`src/rtl/watch_core_cfg.sv`:
```
// HH:MM:SS timekeeper with mode/add/sub set-time FSM, 12/24-hour display, set timeout and blink.
// Optional WATCH_HOLD_REPEAT_EN: a held add/sub button auto-repeats on pulse_500ms in set states.
module watch_core_cfg #(
    parameter int unsigned HOUR_12       = 0,
    parameter int unsigned INIT_HH       = 0,
    parameter int unsigned INIT_MM       = 0,
    parameter int unsigned INIT_SS       = 0,
    parameter int unsigned SET_TIMEOUT_S = 10
) (
    input  logic       clock,
    input  logic       reset,
    input  logic       pulse_1hz,
    input  logic       pulse_500ms,
    input  logic       mode_button,
    input  logic       add_button,
    input  logic       sub_button,
    output logic [5:0] d1,
    output logic [5:0] d2,
    output logic [5:0] d3,
    output logic [5:0] d4,
    output logic [5:0] d5,
    output logic [5:0] d6,
    output logic [5:0] d7,
    output logic [5:0] d8,
    output logic [4:0] hours,
    output logic [5:0] minutes,
    output logic [5:0] seconds,
    output logic       set_active
);

    typedef enum logic [1:0] {StRun, StSetHh, StSetMm, StSetSs} state_e;

    localparam int unsigned TW = (SET_TIMEOUT_S < 1) ? 1 : $clog2(SET_TIMEOUT_S + 1);

    state_e        state_q;
    logic [4:0]    hh_q;
    logic [5:0]    mm_q;
    logic [5:0]    ss_q;
    logic          phase_q;
    logic [TW-1:0] tcnt_q;
    logic          mode_prev_q;
    logic          add_prev_q;
    logic          sub_prev_q;

    logic       mode_edge;
    logic       add_edge;
    logic       sub_edge;
    logic       any_edge;
    logic       edit_edge;
    logic       in_set;
    logic       timeout_hit;
    logic       tick;
    logic       rep_fire;
    logic       rep_up;
    logic       step_up;
    logic       step_en;
    logic [4:0] hh_step;
    logic [5:0] mm_step;
    logic [5:0] ss_step;

    function automatic logic [5:0] wrap_step(input logic [5:0] v, input logic [5:0] top,
                                             input logic up);
        logic [5:0] r;
        if (up) r = (v >= top) ? 6'd0 : v + 6'd1;
        else    r = (v == 6'd0) ? top : v - 6'd1;
        return r;
    endfunction

    // {tens, units} of a 0..59 value
    function automatic logic [7:0] split(input logic [5:0] v);
        return {4'(v / 6'd10), 4'(v % 6'd10)};
    endfunction

    // Packed {d8, d7, ..., d1}
    function automatic logic [47:0] decode(input state_e st, input logic [4:0] h,
                                           input logic [5:0] m, input logic [5:0] s,
                                           input logic ph);
        logic [4:0] dh;
        logic       pm;
        logic       eh;
        logic       em;
        logic       es;
        logic       colon;
        logic [7:0] hb;
        logic [7:0] mb;
        logic [7:0] sb;
        pm = (h >= 5'd12);
        dh = h;
        if (HOUR_12 != 0) begin
            if (pm) dh = h - 5'd12;
            if (dh == 5'd0) dh = 5'd12;
        end
        hb = split({1'b0, dh});
        mb = split(m);
        sb = split(s);
        eh = !((st == StSetHh) && !ph);
        em = !((st == StSetMm) && !ph);
        es = !((st == StSetSs) && !ph);
        // Colons blink with the phase only while running; steady while editing.
        colon = (st == StRun) ? ph : 1'b1;
        return {eh, hb[7:4], 1'b0, eh, hb[3:0], colon, 6'd0,
                em, mb[7:4], colon, em, mb[3:0], 1'b0, 6'd0,
                es, sb[7:4], 1'b0, es, sb[3:0], (HOUR_12 != 0) && pm};
    endfunction

    assign mode_edge   = mode_button && !mode_prev_q;
    assign add_edge    = add_button && !add_prev_q;
    assign sub_edge    = sub_button && !sub_prev_q;
    assign any_edge    = mode_edge || add_edge || sub_edge;
    assign edit_edge   = add_edge ^ sub_edge;
    assign in_set      = (state_q != StRun);
    assign timeout_hit = (SET_TIMEOUT_S != 0) && in_set && (tcnt_q == TW'(SET_TIMEOUT_S));
    assign tick        = !in_set && pulse_1hz;
    assign step_up     = edit_edge ? add_edge : rep_up;
    assign step_en     = in_set && !mode_edge && !timeout_hit && (edit_edge || rep_fire);
    assign hh_step     = 5'(wrap_step({1'b0, hh_q}, 6'd23, step_up));
    assign mm_step     = wrap_step(mm_q, 6'd59, step_up);
    assign ss_step     = wrap_step(ss_q, 6'd59, step_up);
    assign set_active  = in_set;

`ifdef WATCH_HOLD_REPEAT_EN
    logic       rep_act_q;
    logic       rep_up_q;
    logic       rep_held;
    logic [1:0] rep_cnt_q;

    assign rep_held = rep_up_q ? add_button : sub_button;
    // Two pulse_500ms arm the repeat; every later one steps while still held.
    assign rep_fire = rep_act_q && rep_held && pulse_500ms && (rep_cnt_q == 2'd2);
    assign rep_up   = rep_up_q;

    always_ff @(posedge clock or negedge reset) begin
        if (!reset) begin
            rep_act_q <= 1'b0;
            rep_up_q  <= 1'b0;
            rep_cnt_q <= 2'd0;
        end else if (!in_set || mode_edge || timeout_hit) begin
            rep_act_q <= 1'b0;
        end else if (edit_edge) begin
            rep_act_q <= 1'b1;
            rep_up_q  <= add_edge;
            rep_cnt_q <= 2'd0;
        end else if (add_edge && sub_edge) begin
            rep_act_q <= 1'b0;
        end else if (rep_act_q && !rep_held) begin
            rep_act_q <= 1'b0;
        end else if (rep_act_q && pulse_500ms && rep_cnt_q != 2'd2) begin
            rep_cnt_q <= rep_cnt_q + 2'd1;
        end
    end
`else
    assign rep_fire = 1'b0;
    assign rep_up   = 1'b0;
`endif

    always_ff @(posedge clock or negedge reset) begin
        if (!reset) begin
            state_q     <= StRun;
            hh_q        <= 5'(INIT_HH);
            mm_q        <= 6'(INIT_MM);
            ss_q        <= 6'(INIT_SS);
            phase_q     <= 1'b1;
            tcnt_q      <= '0;
            mode_prev_q <= 1'b0;
            add_prev_q  <= 1'b0;
            sub_prev_q  <= 1'b0;
            {d8, d7, d6, d5, d4, d3, d2, d1} <=
                decode(StRun, 5'(INIT_HH), 6'(INIT_MM), 6'(INIT_SS), 1'b1);
            hours       <= 5'(INIT_HH);
            minutes     <= 6'(INIT_MM);
            seconds     <= 6'(INIT_SS);
        end else begin
            mode_prev_q <= mode_button;
            add_prev_q  <= add_button;
            sub_prev_q  <= sub_button;

            if (mode_edge) begin
                case (state_q)
                    StRun:   state_q <= StSetHh;
                    StSetHh: state_q <= StSetMm;
                    StSetMm: state_q <= StSetSs;
                    default: state_q <= StRun;
                endcase
            end else if (timeout_hit) begin
                state_q <= StRun;
            end

            if (mode_edge || timeout_hit || any_edge) begin
                tcnt_q <= '0;
            end else if (in_set && pulse_1hz && (SET_TIMEOUT_S != 0) &&
                         (tcnt_q != TW'(SET_TIMEOUT_S))) begin
                tcnt_q <= tcnt_q + TW'(1);
            end

            if (any_edge)         phase_q <= 1'b1;
            else if (pulse_500ms) phase_q <= ~phase_q;

            if (tick) begin
                if (ss_q == 6'd59) begin
                    ss_q <= 6'd0;
                    if (mm_q == 6'd59) begin
                        mm_q <= 6'd0;
                        hh_q <= (hh_q == 5'd23) ? 5'd0 : hh_q + 5'd1;
                    end else begin
                        mm_q <= mm_q + 6'd1;
                    end
                end else begin
                    ss_q <= ss_q + 6'd1;
                end
            end else if (step_en) begin
                case (state_q)
                    StSetHh: hh_q <= hh_step;
                    StSetMm: mm_q <= mm_step;
                    StSetSs: ss_q <= ss_step;
                    default: ;
                endcase
            end

            {d8, d7, d6, d5, d4, d3, d2, d1} <= decode(state_q, hh_q, mm_q, ss_q, phase_q);
            hours   <= hh_q;
            minutes <= mm_q;
            seconds <= ss_q;
        end
    end

endmodule

```
`config.mk`:
```
export PLATFORM = ihp-sg13g2
export DESIGN_NAME = watch_core_cfg
export DESIGN_NICKNAME = d
export VERILOG_FILES = /design/src/rtl/watch_core_cfg.sv
export SDC_FILE = /design/constraint.sdc
export NUM_CORES = 1
export LEC_CHECK = 0
export BUFFER_PORTS_ARGS = -buffer_cell sg13g2_buf_2
export CORE_AREA = 18 18 135 138
export CTS_BUF_LIST = sg13g2_buf_4
export CTS_CLUSTER_SIZE = 6
export DETAILED_ROUTE_END_ITERATION = 12
export DIE_AREA = 0 0 153 156
export GPL_TIMING_DRIVEN = 0
export PLACE_DENSITY = 0.69
export SLEW_MARGIN = 20
export SYNTH_ARGS = -nofsm -noshare
export SYNTH_HDL_FRONTEND = slang
export SYNTH_SLANG_ARGS = --single-unit
```
`constraint.sdc`:
```
create_clock -name clock -period 2.3 [get_ports clock]
set_clock_uncertainty 0.15 [all_clocks]
set_input_delay 0 -clock clock [delete_from_list [all_inputs] [get_ports clock]]
set_output_delay 0 -clock clock [all_outputs]
set_load 0.005 [all_outputs]
```
# Word level (Yosys, flattened, before mapping)
# Cells that the tools add are included.
# totals
ff_bits	76
# op_classes
n_reduce_logical	42
n_div	6
eq_ne	10
n_mux	33
n_bitwise	2
magnitude_cmp	3
addsub	8
# ops
cell	count
6-bit 2-to-1 mux	15
5-bit 2-to-1 mux	9
2-bit nonzero test	8
1-bit logical AND	13
6-bit by 1-bit adder with 6-bit output, second input constant	2
6-bit by 4-bit divider with 6-bit output, second input constant	2
6-bit equality test, second input constant	2
6-bit greater-or-equal comparator, second input constant	2
6-bit zero test	2
6-bit by 4-bit modulo with 6-bit output, second input constant	2
6-bit by 1-bit subtractor with 6-bit output, second input constant	2
5-bit by 1-bit adder with 5-bit output, second input constant	2
1-bit zero test	10
4-bit 2-to-1 mux	2
5-bit by 4-bit divider with 6-bit output, second input constant	1
5-bit by 4-bit modulo with 6-bit output, second input constant	1
2-bit one-hot mux with 3 select lines	1
5-bit equality test, second input constant	1
5-bit greater-or-equal comparator, second input constant	1
5-bit zero test	1
5-bit by 1-bit subtractor with 5-bit output, second input constant	1
4-bit by 1-bit adder with 4-bit output, second input constant	1
2-bit equality test, second input constant	2
4-bit equality test, second input constant	1
12 further kinds	20

# Longest topological paths before layout
# Gate-level depths: netlist of the first run.
# depth
depth_word	8
depth_mapped	9
depth_no_buf	7

# Worst setup path after synthesis of the first run
# Ideal clock, no wire load.
# synth_timing
path_kind	register to register
startpoint	register state_q[1]
endpoint	register ss_q[2]
n_path_buf	1
t_arrival_ns	1.100
required_time_ns	2.029
path_slack_ns	0.929
path_stages_with_launch	9
path_cell_list	dfrbpq_1 > buf_16 > nor2_2 > inv_4 > nor2_2 > mux2_1 > a221oi_1 > nor2b_1 > or3_1
# synth_via
elab_chain_cells	7
elab_cells_between_ends	13
cone_classes	1 x eq/ne; 1 x mux; 11 x reduce/logical
# synth_rtl
element	line_no	source
start: declaration	35	state_e state_q;
start signal: assignment	158	state_q <= StRun;
start signal: assignment	179	StRun: state_q <= StSetHh;
start signal: assignment	180	StSetHh: state_q <= StSetMm;
2-bit nonzero test (*)	111	assign in_set = (state_q != StRun);
named net set_active	28	output logic set_active
1-bit logical AND	112	assign timeout_hit = (SET_TIMEOUT_S != 0) && in_set && (tcnt_q == TW'(SET_TIMEOUT_S));
1-bit zero test	115	assign step_en = in_set && !mode_edge && !timeout_hit && (edit_edge || rep_fire);
1-bit logical AND (2 in series)	115	
2-bit nonzero test (no source line)	--	
2-bit AND reduction (no source line)	--	
end signal: assignment	161	ss_q <= 6'(INIT_SS);
end signal: assignment	208	ss_q <= ss_q + 6'd1;
end signal: assignment	214	StSetSs: ss_q <= ss_step;
end: declaration	38	logic [5:0] ss_q;
# Mark *: on every way through the listed nets, which the timed path passes. The rest lies on a longest branch.
# A chain may end at the register's enable or synchronous reset.

# Worst setup path in the final report of the first run
# layout_timing
startpoint	register state_q[1]
endpoint	register mm_q[4]
# layout_via
elab_chain_cells	7
elab_cells_between_ends	14
cone_classes	2 x eq/ne; 1 x mux; 11 x reduce/logical
# layout_rtl
element	line_no	source
2-bit nonzero test	111	
1-bit logical AND	112	
1-bit zero test	115	
1-bit logical AND (2 in series)	115	
2-bit nonzero test (no source line)	--	
3-bit AND reduction (no source line)	--	
end signal: assignment	160	mm_q <= 6'(INIT_MM);
end signal: assignment	205	mm_q <= mm_q + 6'd1;
end signal: assignment	213	StSetMm: mm_q <= mm_step;
end: declaration	37	logic [5:0] mm_q;
# Parallel ways exist; a longest one is shown, timed or not.

==> flow_summary.ini, run 1 <==
[floorplanning]
core_sq_um = 13700
io_pins = 73
die_x_um = 153
initial_core_util_pct = 48.7
die-area_sq_um = 23900
die_h_um = 156
fp-row-count = 31
nWellTaps = 0

[run_status]
violations = max-fanout violations
status = finished, violations left

[global_route]
grt_first_pass_wirelength_um = 21900
grt_usage_pct = 7.90
grt_overflow_total = 0
grt_pass1_vias = 3539
antenna_found_initial = 0
grt_max_degree = 17

[worst_setup_path]
path_depth = 10
r2r_start = state_q[1]
path_class = flip-flop to flip-flop
end_kind = flip-flop
rrSetupSlack_ns = 0.38
cpLargestDelayFamily = simple AND/OR/NAND/NOR gates
required_ns = 2.30
slowest_stage = a22oi_1
ff2ff_path_depth = 10
slowest_delay_ns = 0.23
critPathBufInv = 5
worst-path-max-fanout = 8
cp_cell_sequence = buf_16, buf_1, nor2_2, inv_4, nor2_2, a22oi_1, buf_4, buf_1, or4_1, nand3_1
arrival_ns = 1.92
cp-start-kind = flip-flop
cp-startpoint = state_q[1]

[placed_design]
gp_congestion = 0.528
place_hpwl_um = 10100
port_buffers = 52
placed_area_sq_um = 7500

[timing]
min_period_ns = 1.92
rsz0062_at_grt = no
fin_tns_setup_ns = 0
worst_pin_slew_ns = 0.289
finalMaxSlewViolations = 0
finalSetupViolCount = 0
hold_viol = 0
holdWs_ns = 0.0559
drv_fanout = 1
slew_headroom_pct = 88.5
fmax_mhz = 521
period_share_pct = 83.4

[synthesis]
synth_top_area_share_pct = 47.9
yosysUniqueCellTypes = 37
synth_xor_area_share_pct = 2.40
synthMuxAreaShare_pct = 0.818
synth_compound_area_share_pct = 18.5
ys_seq_area_share_pct = 47.9
synthTopCellsByArea = dfrbpq_1, o21ai_1, nor2_1, buf_1, a21oi_1
synth_comb_area_leader = simple AND/OR/NAND/NOR gates
ys.flop_type = dfrbpq_1
synth_area_sq_um = 6650
synth_cells = 437
netlist_top_cells_count = dfrbpq_1, o21ai_1, nor2_1, buf_1, a21oi_1
synth_warnings = 1
synthSimpleGateAreaFrac_pct = 21.5
synth_area_leader_cell = dfrbpq_1
synth_seq_cells = 65
synth_most_common_cell = dfrbpq_1
postSynthAreaPerCell_sq_um = 15.2

[drt]
first_pass_iters = 4
drt_iter0_drc = 270
finalWirelength_um = 13300
drc = 0
via_per_inst = 6.07
antenna_left = 0
via_count = 3503
avgRoutedWirePerCell_um = 23.1

[finish]
num_antenna_cells = 0
fillers = 773
fin_area_sq_um = 7910
drive_gt1_share_pct = 15.1
nets = 571
seq_area_sq_um = 3180
synthToLayoutAreaGrowth_pct = 18.8
multi_input_area_sq_um = 2870

[power]
power.density_nw_per_um2 = 526
leakage_uw = 0.395
peakVddDrop_v = 0.0125

[hold_path]
hold_start = ss_q[3]
hold_path_depth = 0
hold_path.class = flip-flop to flip-flop

[clocking]
clk_pin_slew_ns = 0.04
root_buffer = buf_4
cts_tree = built
cts_sinks = 65
cts_made_buffers = 17
htree_levels = 4
clk_path_buf_depth = 2
cts.repair.resized = 0
clk_latency_ns = 0.28
ctsHoldBuffers = 5
cts_setup_buffers = 0

[run]
drv_cap = 0
==> per-layer routing <==
layer | GRT usage (%) | wire length, um | vias up
Metal2 | 20.7 | 7080 | 1591
Metal3 | 11.9 | 5720 | 113
Metal1 | - | - | 1799
Metal5 | 0 | 0 | -
Metal4 | 0.177 | 507 | 0
==> registers in the layout, indices dropped and copies added (netlist names) <==
register and cells:
hours 5, mm_q 6, d7 4, sub_prev_q 1
ss_q 6, d2 3, tcnt_q 4, state_q 2
add_prev_q 1, seconds 6, d1 4, d5 3
minutes 6, hh_q 5, d4 4, phase_q 1
d8 3, mode_prev_q 1
==> power breakdown <==
| group | internal, uW | switching, uW |
|---|---|---|
| Combinational | 587 | 818 |
| Clock | 288 | 278 |
| Sequential | 2060 | 128 |
| Total | 2930 | 1220 |
==> path summary, 6_finish.rpt <==
path	to
worst max-delay path	mm_q[4]
max in group asynchronous	d8[2]
worst min register to register	seconds[3]
worst min-delay path	seconds[3]
worst max register to register	mm_q[4]
min in group asynchronous	ss_q[3]
==> per-stage QoR <==
stage	utilization [%]	setup WS (ns)	instances	total power (uW)
final	57.8	0.382	577	4160
after global routing	57.8	0.228	577	4430
after CTS	57.8	0.364	577	4170
after detailed placement	54.8	0.388	540	3590
after global placement	53.1	0.733	508	3490
after floorplan	-	0.929	456	3050
==> final cells by class <==
type	count	share of cell area, %
sequential	65	40.3
multi-input combinational	295	36.4
timing repair buffer	89	9.94
buffer	50	5.58
clock buffer	17	3.12
inverter	26	1.86
tie	20	1.84
clock inverter	15	1.03
==> kinds of logic (layout without fill, tap and decap cells) <==
group,Yosys count,after routing
mux,3,3
buf+inv,76,197
flops,65,65
simple gates,162,162
xor+xnor,11,11
other cells,1,20
compound gates,119,119
==> worst register-to-register path, stage by stage (launching register included) <==
cell      delay, ns
dfrbpq_1       0.21
buf_16         0.09
buf_1          0.15
nor2_2         0.19
inv_4          0.06
nor2_2         0.17
a22oi_1        0.23
buf_4          0.13
buf_1          0.16
or4_1          0.19
nand3_1        0.07
==> placed cells by master (no fill, tap or decap), types with 4 or more instances in the layout <==
| cell | count |
|---|---|
| nand3_1 | 17 |
| nor2b_1 | 8 |
| nor2_1 | 42 |
| nor4_1 | 5 |
| nand4_1 | 4 |
| o21ai_1 | 49 |
| a21oi_1 | 31 |
| nor3_1 | 19 |
| dlygate4sd3_1 | 5 |
| nand2b_1 | 7 |
| dfrbpq_1 | 65 |
| nand2_1 | 30 |
| xnor2_1 | 8 |
| a221oi_1 | 15 |
| and2_1 | 10 |
| a21o_1 | 11 |
| buf_2 | 57 |
| tielo | 20 |
| a22oi_1 | 12 |
| buf_4 | 19 |
| inv_1 | 40 |
| buf_1 | 73 |
Note: power is estimated with default switching activity, not from simulation.
==> inputs of run 2 (changes only) <==
--- a/config.mk
+++ b/config.mk
@@ -5,14 +5,15 @@
 export SDC_FILE = /design/constraint.sdc
 export NUM_CORES = 1
 export LEC_CHECK = 0
+export ABC_AREA = 1
 export BUFFER_PORTS_ARGS = -buffer_cell sg13g2_buf_2
-export CORE_AREA = 18 18 135 138
+export CORE_AREA = 18 18 128 131
 export CTS_BUF_LIST = sg13g2_buf_4
 export CTS_CLUSTER_SIZE = 6
 export DETAILED_ROUTE_END_ITERATION = 12
-export DIE_AREA = 0 0 153 156
+export DIE_AREA = 0 0 146 149
 export GPL_TIMING_DRIVEN = 0
-export PLACE_DENSITY = 0.69
+export PLACE_DENSITY = 0.73
 export SLEW_MARGIN = 20
 export SYNTH_ARGS = -nofsm -noshare
 export SYNTH_HDL_FRONTEND = slang
==> constraint.sdc (replaced) <==
create_clock -name clock -period 1.6 [get_ports clock]
set_clock_uncertainty 0.15 [all_clocks]
set_input_delay 0 -clock clock [delete_from_list [all_inputs] [get_ports clock]]
set_output_delay 0 -clock clock [all_outputs]
set_load 0.005 [all_outputs]
==> flow_summary.ini, run 2 <==
[clocking]
clk_latency_ns = 0.28
root_buffer = buf_4
cts_made_buffers = 17
cts_tree = built
clk_path_buf_depth = 2
clk_pin_slew_ns = 0.04
cts_sinks = 65
htree_levels = 4

[drt]
antenna_left = 0
finalWirelength_um = 10000
first_pass_iters = 4
drc = 0
via_per_inst = 5.28
drt_iter0_drc = 134
avgRoutedWirePerCell_um = 19.6
via_count = 2710

[finish]
num_antenna_cells = 0
nets = 507
final_util_pct = 58.7
drive_gt1_share_pct = 18.3
final_cell_mix = dfrbpq_1, nand2_1, buf_2, inv_1, nor2_1
synthToLayoutAreaGrowth_pct = 20.1
layout_commonest_cell = dfrbpq_1

[synthesis]
synth_cells = 386
yosysUniqueCellTypes = 30
synth_seq_cells = 65
synthMuxAreaShare_pct = 0
synth_xor_area_share_pct = 4.21
synth_compound_area_share_pct = 10.4
synth_top_area_share_pct = 54.3
synthTopCellsByArea = dfrbpq_1, nand2_1, o21ai_1, nor2_1, inv_1
synth_comb_area_leader = simple AND/OR/NAND/NOR gates
synth_warnings = 1
ys_seq_area_share_pct = 54.3
synth_area_sq_um = 5870
postSynthAreaPerCell_sq_um = 15.2
synth_area_leader_cell = dfrbpq_1
netlist_top_cells_count = dfrbpq_1, nand2_1, nor2_1, inv_1, o21ai_1
ys.flop_type = dfrbpq_1
synth_most_common_cell = dfrbpq_1
synthSimpleGateAreaFrac_pct = 21.9

[worst_setup_path]
crit_top_cell = o21ai_1
cp_cell_sequence = inv_4, nand2_2, nand4_1, and2_1, inv_2, o21ai_1, nand3_1, buf_4, buf_2, o21ai_1
slowest_delay_ns = 0.23
ff2ff_path_depth = 10
required_ns = 1.60
rrSetupSlack_ns = 0.13
worst-path-max-fanout = 8
crit_path_end = mm_q[2]
arrival_ns = 1.47
cp-startpoint = state_q[0]
cpLargestDelayFamily = simple AND/OR/NAND/NOR gates
slowest_stage = dfrbpq_2
worstReg2RegEnd = mm_q[2]
r2r_start = state_q[0]
path_class = flip-flop to flip-flop
end_kind = flip-flop
cp-start-kind = flip-flop
critPathBufInv = 4
path_depth = 10

[timing]
fmax_mhz = 680
finalMaxSlewViolations = 0
slew_headroom_pct = 90.9
finalSetupViolCount = 0
drv_fanout = 1
period_share_pct = 91.9
holdWs_ns = 0.0411
hold_viol = 0
worst_pin_slew_ns = 0.228
min_period_ns = 1.47
rsz0062_at_grt = yes

[power]
leakage_uw = 0.343
power.density_nw_per_um2 = 856
power.total_uw = 6030
peakVddDrop_v = 0.0169

[global_route]
antenna_found_initial = 0
grt_usage_pct = 6.66
grt_first_pass_wirelength_um = 16400
grt_overflow_total = 0
grt_pass1_vias = 2657
grt_max_degree = 17

[hold_path]
hold_path.class = input pin to async pin

[floorplanning]
initial_core_util_pct = 48.9
die_h_um = 149
fp-row-count = 29
die_x_um = 146
io_pins = 73
nWellTaps = 0
die-area_sq_um = 21800
core_sq_um = 12000

[run_status]
violations = max-fanout violations
status = finished, violations left

[run]
drv_cap = 0

[placed_design]
place_hpwl_um = 7670
gp_congestion = 0.502
port_buffers = 52
==> run 2: changes by cell type after synthesis, sizes merged, moves of 9 or more <==
| cell | previous run | this run |
|---|---|---|
| nand2 | 30 | 64 |
| inv | 26 | 49 |
| buf | 50 | 31 |
| a21oi | 32 | 16 |
| a221oi | 15 | 0 |
| a21o | 11 | 0 |
| nor3 | 20 | 9 |
| o21ai | 49 | 39 |
| and2 | 10 | 1 |
==> run 2: layer usage <==
layer   GRT usage, %  wire length [um]  vias up
Metal1             -                 -     1482
Metal2          18.8              5550     1165
Metal3          9.20              4110       63
Metal4             0               373        0
Metal5             0                 0        -
==> run 2: repair_timing <==
| action | 4_1_cts | 5_1_grt |
|---|---|---|
| pin swaps | 1 | 6 |
| hold buffers | 5 | 0 |
| cloned | 0 | 0 |
| resized for setup | 1 | 8 |
| endpoints found under the hold margin | 12 | 0 |
| setup endpoints to repair | 4 | 15 |
| setup buffers | 0 | 2 |
==> run 2: final cells by class <==
cell class	count	area, sq um
fillers	668	4950
flip-flops and latches	65	3190
multi-input cells	240	2140
repair buffers	76	704
inverters	49	296
clock buffers	17	247
plain buffers	31	243
tie cells	20	145
clock inverters	15	81.6
==> run 2: logic make-up after synthesis <==
| family | count (synthesis) |
|---|---|
| simple gates | 158 |
| buf+inv | 80 |
| compound gates | 65 |
| flops | 65 |
| xor+xnor | 17 |
| other cells | 1 |
==> run 2: worst min-delay path by stage <==
stage	from	endpoint	slack, ns	cells after the start
finish	reset	hours[4]	0.04	3
global route	sub_button	sub_prev_q	0.01	2
CTS	sub_button	sub_prev_q	0.03	2
detailed placement	mode_button	mode_prev_q	-0.05	1
global placement	mode_button	mode_prev_q	-0.05	1
floorplan	add_button	add_prev_q	-0.12	0
==> run 2: report_power, final <==
| part | internal [uW] | switching (uW) | total (uW) |
|---|---|---|---|
| logic | 838 | 1070 | 1900 |
| clock network | 414 | 391 | 805 |
| registers | 3050 | 271 | 3320 |
| total | 4300 | 1730 | 6030 |
==> run 2: per-stage QoR <==
stage / setup WS [ns] / cell area, sq um / setup TNS [ns] / std cells
2_1_floorplan: 0.343 / 6000 / 0 / 405
3_3_place_gp: 0.183 / 6480 / 0 / 457
3_5_place_dp: -0.0317 / 6600 / -0.0760 / 474
4_1_cts: 0.00174 / 7010 / 0 / 511
5_1_grt: -0.0290 / 7040 / -0.0365 / 513
6_report: 0.130 / 7040 / 0 / 513
==> run 2: worst register-to-register path, stage by stage, from the launching register on <==
cell and delay [ns]:
dfrbpq_2 0.23, inv_4 0.04, nand2_2 0.09, nand4_1 0.08, and2_1 0.11, inv_2 0.03
o21ai_1 0.15, nand3_1 0.14, buf_4 0.11, buf_2 0.11, o21ai_1 0.10
==> inputs of run 3 (changes only) <==
--- a/config.mk
+++ b/config.mk
@@ -13,7 +13,7 @@
 export DETAILED_ROUTE_END_ITERATION = 12
 export DIE_AREA = 0 0 146 149
 export GPL_TIMING_DRIVEN = 0
-export PLACE_DENSITY = 0.73
+export PLACE_DENSITY = 0.77
 export SLEW_MARGIN = 20
 export SYNTH_ARGS = -nofsm -noshare
 export SYNTH_HDL_FRONTEND = slang
==> flow_summary.ini, run 3 (synthesis gave the netlist of run 2 again) <==
[floorplanning]
die_x_um = 146
core_sq_um = 12000
die_h_um = 149
io_pins = 73
initial_core_util_pct = 48.9
nWellTaps = 0
fp-row-count = 29
die-area_sq_um = 21800

[hold_path]
hold_start = add_button
hold_path_depth = 2
hold_end = add_prev_q
hold_path.class = input pin to flip-flop

[worst_setup_path]
arrival_ns = 1.48
rrSetupSlack_ns = 0.13
path_class = flip-flop to flip-flop
cp_cell_sequence = inv_4, nand2_2, nand4_1, and2_1, inv_2, o21ai_1, buf_1, nand2_1, buf_2, buf_2, nor2_1, a21oi_1
worst-path-max-fanout = 8
slowest_stage = dfrbpq_2
cp-start-kind = flip-flop
slowest_delay_ns = 0.23
ff2ff_path_depth = 12
required_ns = 1.61
crit_top_cell = buf_2
end_kind = flip-flop
worstReg2RegEnd = ss_q[4]
r2r_start = state_q[0]

[clocking]
cts_made_buffers = 17
clk_latency_ns = 0.28
htree_levels = 4
clk_pin_slew_ns = 0.04
cts_tree = built
cts_sinks = 65
root_buffer = buf_4
clk_path_buf_depth = 2

[global_route]
grt_first_pass_wirelength_um = 16100
grt_usage_pct = 6.57
grt_max_degree = 17
antenna_found_initial = 0
grt_pass1_vias = 2670
grt_overflow_total = 0

[finish]
nets = 510
num_antenna_cells = 0
final_util_pct = 59.0
drive_gt1_share_pct = 18.2
layout_commonest_cell = dfrbpq_1
fin_area_sq_um = 7070
synthToLayoutAreaGrowth_pct = 20.6
final_cell_mix = dfrbpq_1, nand2_1, inv_1, buf_2, nor2_1

[power]
leakage_uw = 0.344
peakVddDrop_v = 0.00945
power.density_nw_per_um2 = 852

[drt]
via_count = 2716
via_per_inst = 5.26
drt_iter0_drc = 131
antenna_left = 0
avgRoutedWirePerCell_um = 19.1
drc = 0
finalWirelength_um = 9850
first_pass_iters = 4

[run_status]
status = finished, violations left
violations = max-fanout violations

[placed_design]
port_buffers = 52
place_hpwl_um = 7610
gp_congestion = 0.496
placed_area_sq_um = 6590

[run]
drv_cap = 0

[timing]
finalMaxSlewViolations = 0
holdWs_ns = 0.0454
fin_tns_setup_ns = 0
fmax_mhz = 679
finalSetupViolCount = 0
min_period_ns = 1.47
drv_fanout = 1
slew_headroom_pct = 91.1
rsz0062_at_grt = no
period_share_pct = 92.0
hold_viol = 0
worst_pin_slew_ns = 0.224
run 3: cell count changes in the layout (fill, tap and decap cells not counted):
cell | previous run | this run
dlygate4sd3_1 | 5 | 6
inv_1 | 56 | 57
buf_1 | 42 | 44
inv_2 | 6 | 5
dfrbpq_1 | 63 | 62
dfrbpq_2 | 2 | 3
run 3: metal layers:
| metal | up-vias | wire [um] | GRT usage [%] |
|---|---|---|---|
| Metal1 | 1491 | - | - |
| Metal2 | 1166 | 5480 | 17.6 |
| Metal3 | 59 | 4100 | 9.81 |
| Metal4 | 0 | 275 | 0 |
| Metal5 | - | 0 | 0 |
run 3: worst max path at each step:
stage | from | endpoint | slack [ns] | cells past startpoint
2_1_floorplan | state_q[1] | mm_q[2] | 0.34 | 9
3_3_place_gp | state_q[0] | mm_q[5] | 0.19 | 10
3_5_place_dp | state_q[0] | mm_q[4] | 0.01 | 11
4_1_cts | state_q[0] | mm_q[4] | 0.007 | 10
5_1_grt | state_q[0] | ss_q[2] | 0.004 | 12
6_report | state_q[0] | ss_q[4] | 0.13 | 12
run 3: layout make-up:
class | count | area (sq um)
plain buffers | 31 | 243
tie cells | 20 | 145
repair buffers | 79 | 735
inverters | 49 | 294
clock buffers | 17 | 247
fillers | 662 | 4920
flip-flops and latches | 65 | 3190
multi-input cells | 240 | 2140
clock inverters | 15 | 81.6
run 3: what timing repair did:
item	CTS	global route
gates resized for setup	1	8
pin swaps	1	4
hold buffers	6	0
endpoints found under the hold margin	22	0
setup buffers	0	5
endpoints found under the setup margin	3	13
run 3: power breakdown:
| part | internal (uW) | switching, uW | total, uW |
|---|---|---|---|
| Combinational | 846 | 1060 | 1910 |
| Sequential | 3050 | 259 | 3310 |
| Clock | 414 | 388 | 802 |
run 3: per-stage QoR:
stage / total power, uW / std cells / worst slack, ns
after global routing: 6430 / 516 / 0.00354
after CTS: 6030 / 511 / 0.00718
after detailed placement: 5210 / 473 / 0.0111
after floorplan: 4540 / 405 / 0.343
final: 6020 / 516 / 0.128
after global placement: 5100 / 457 / 0.189
run 3: critical path, delay by kind of cell (launching register included):
| family | cells | cell delay, ns |
|---|---|---|
| flip-flops | 1 | 0.23 |
| buffers and inverters | 5 | 0.41 |
| AND/OR/NAND/NOR | 5 | 0.40 |
| AO/OA/AOI/OAI | 2 | 0.17 |
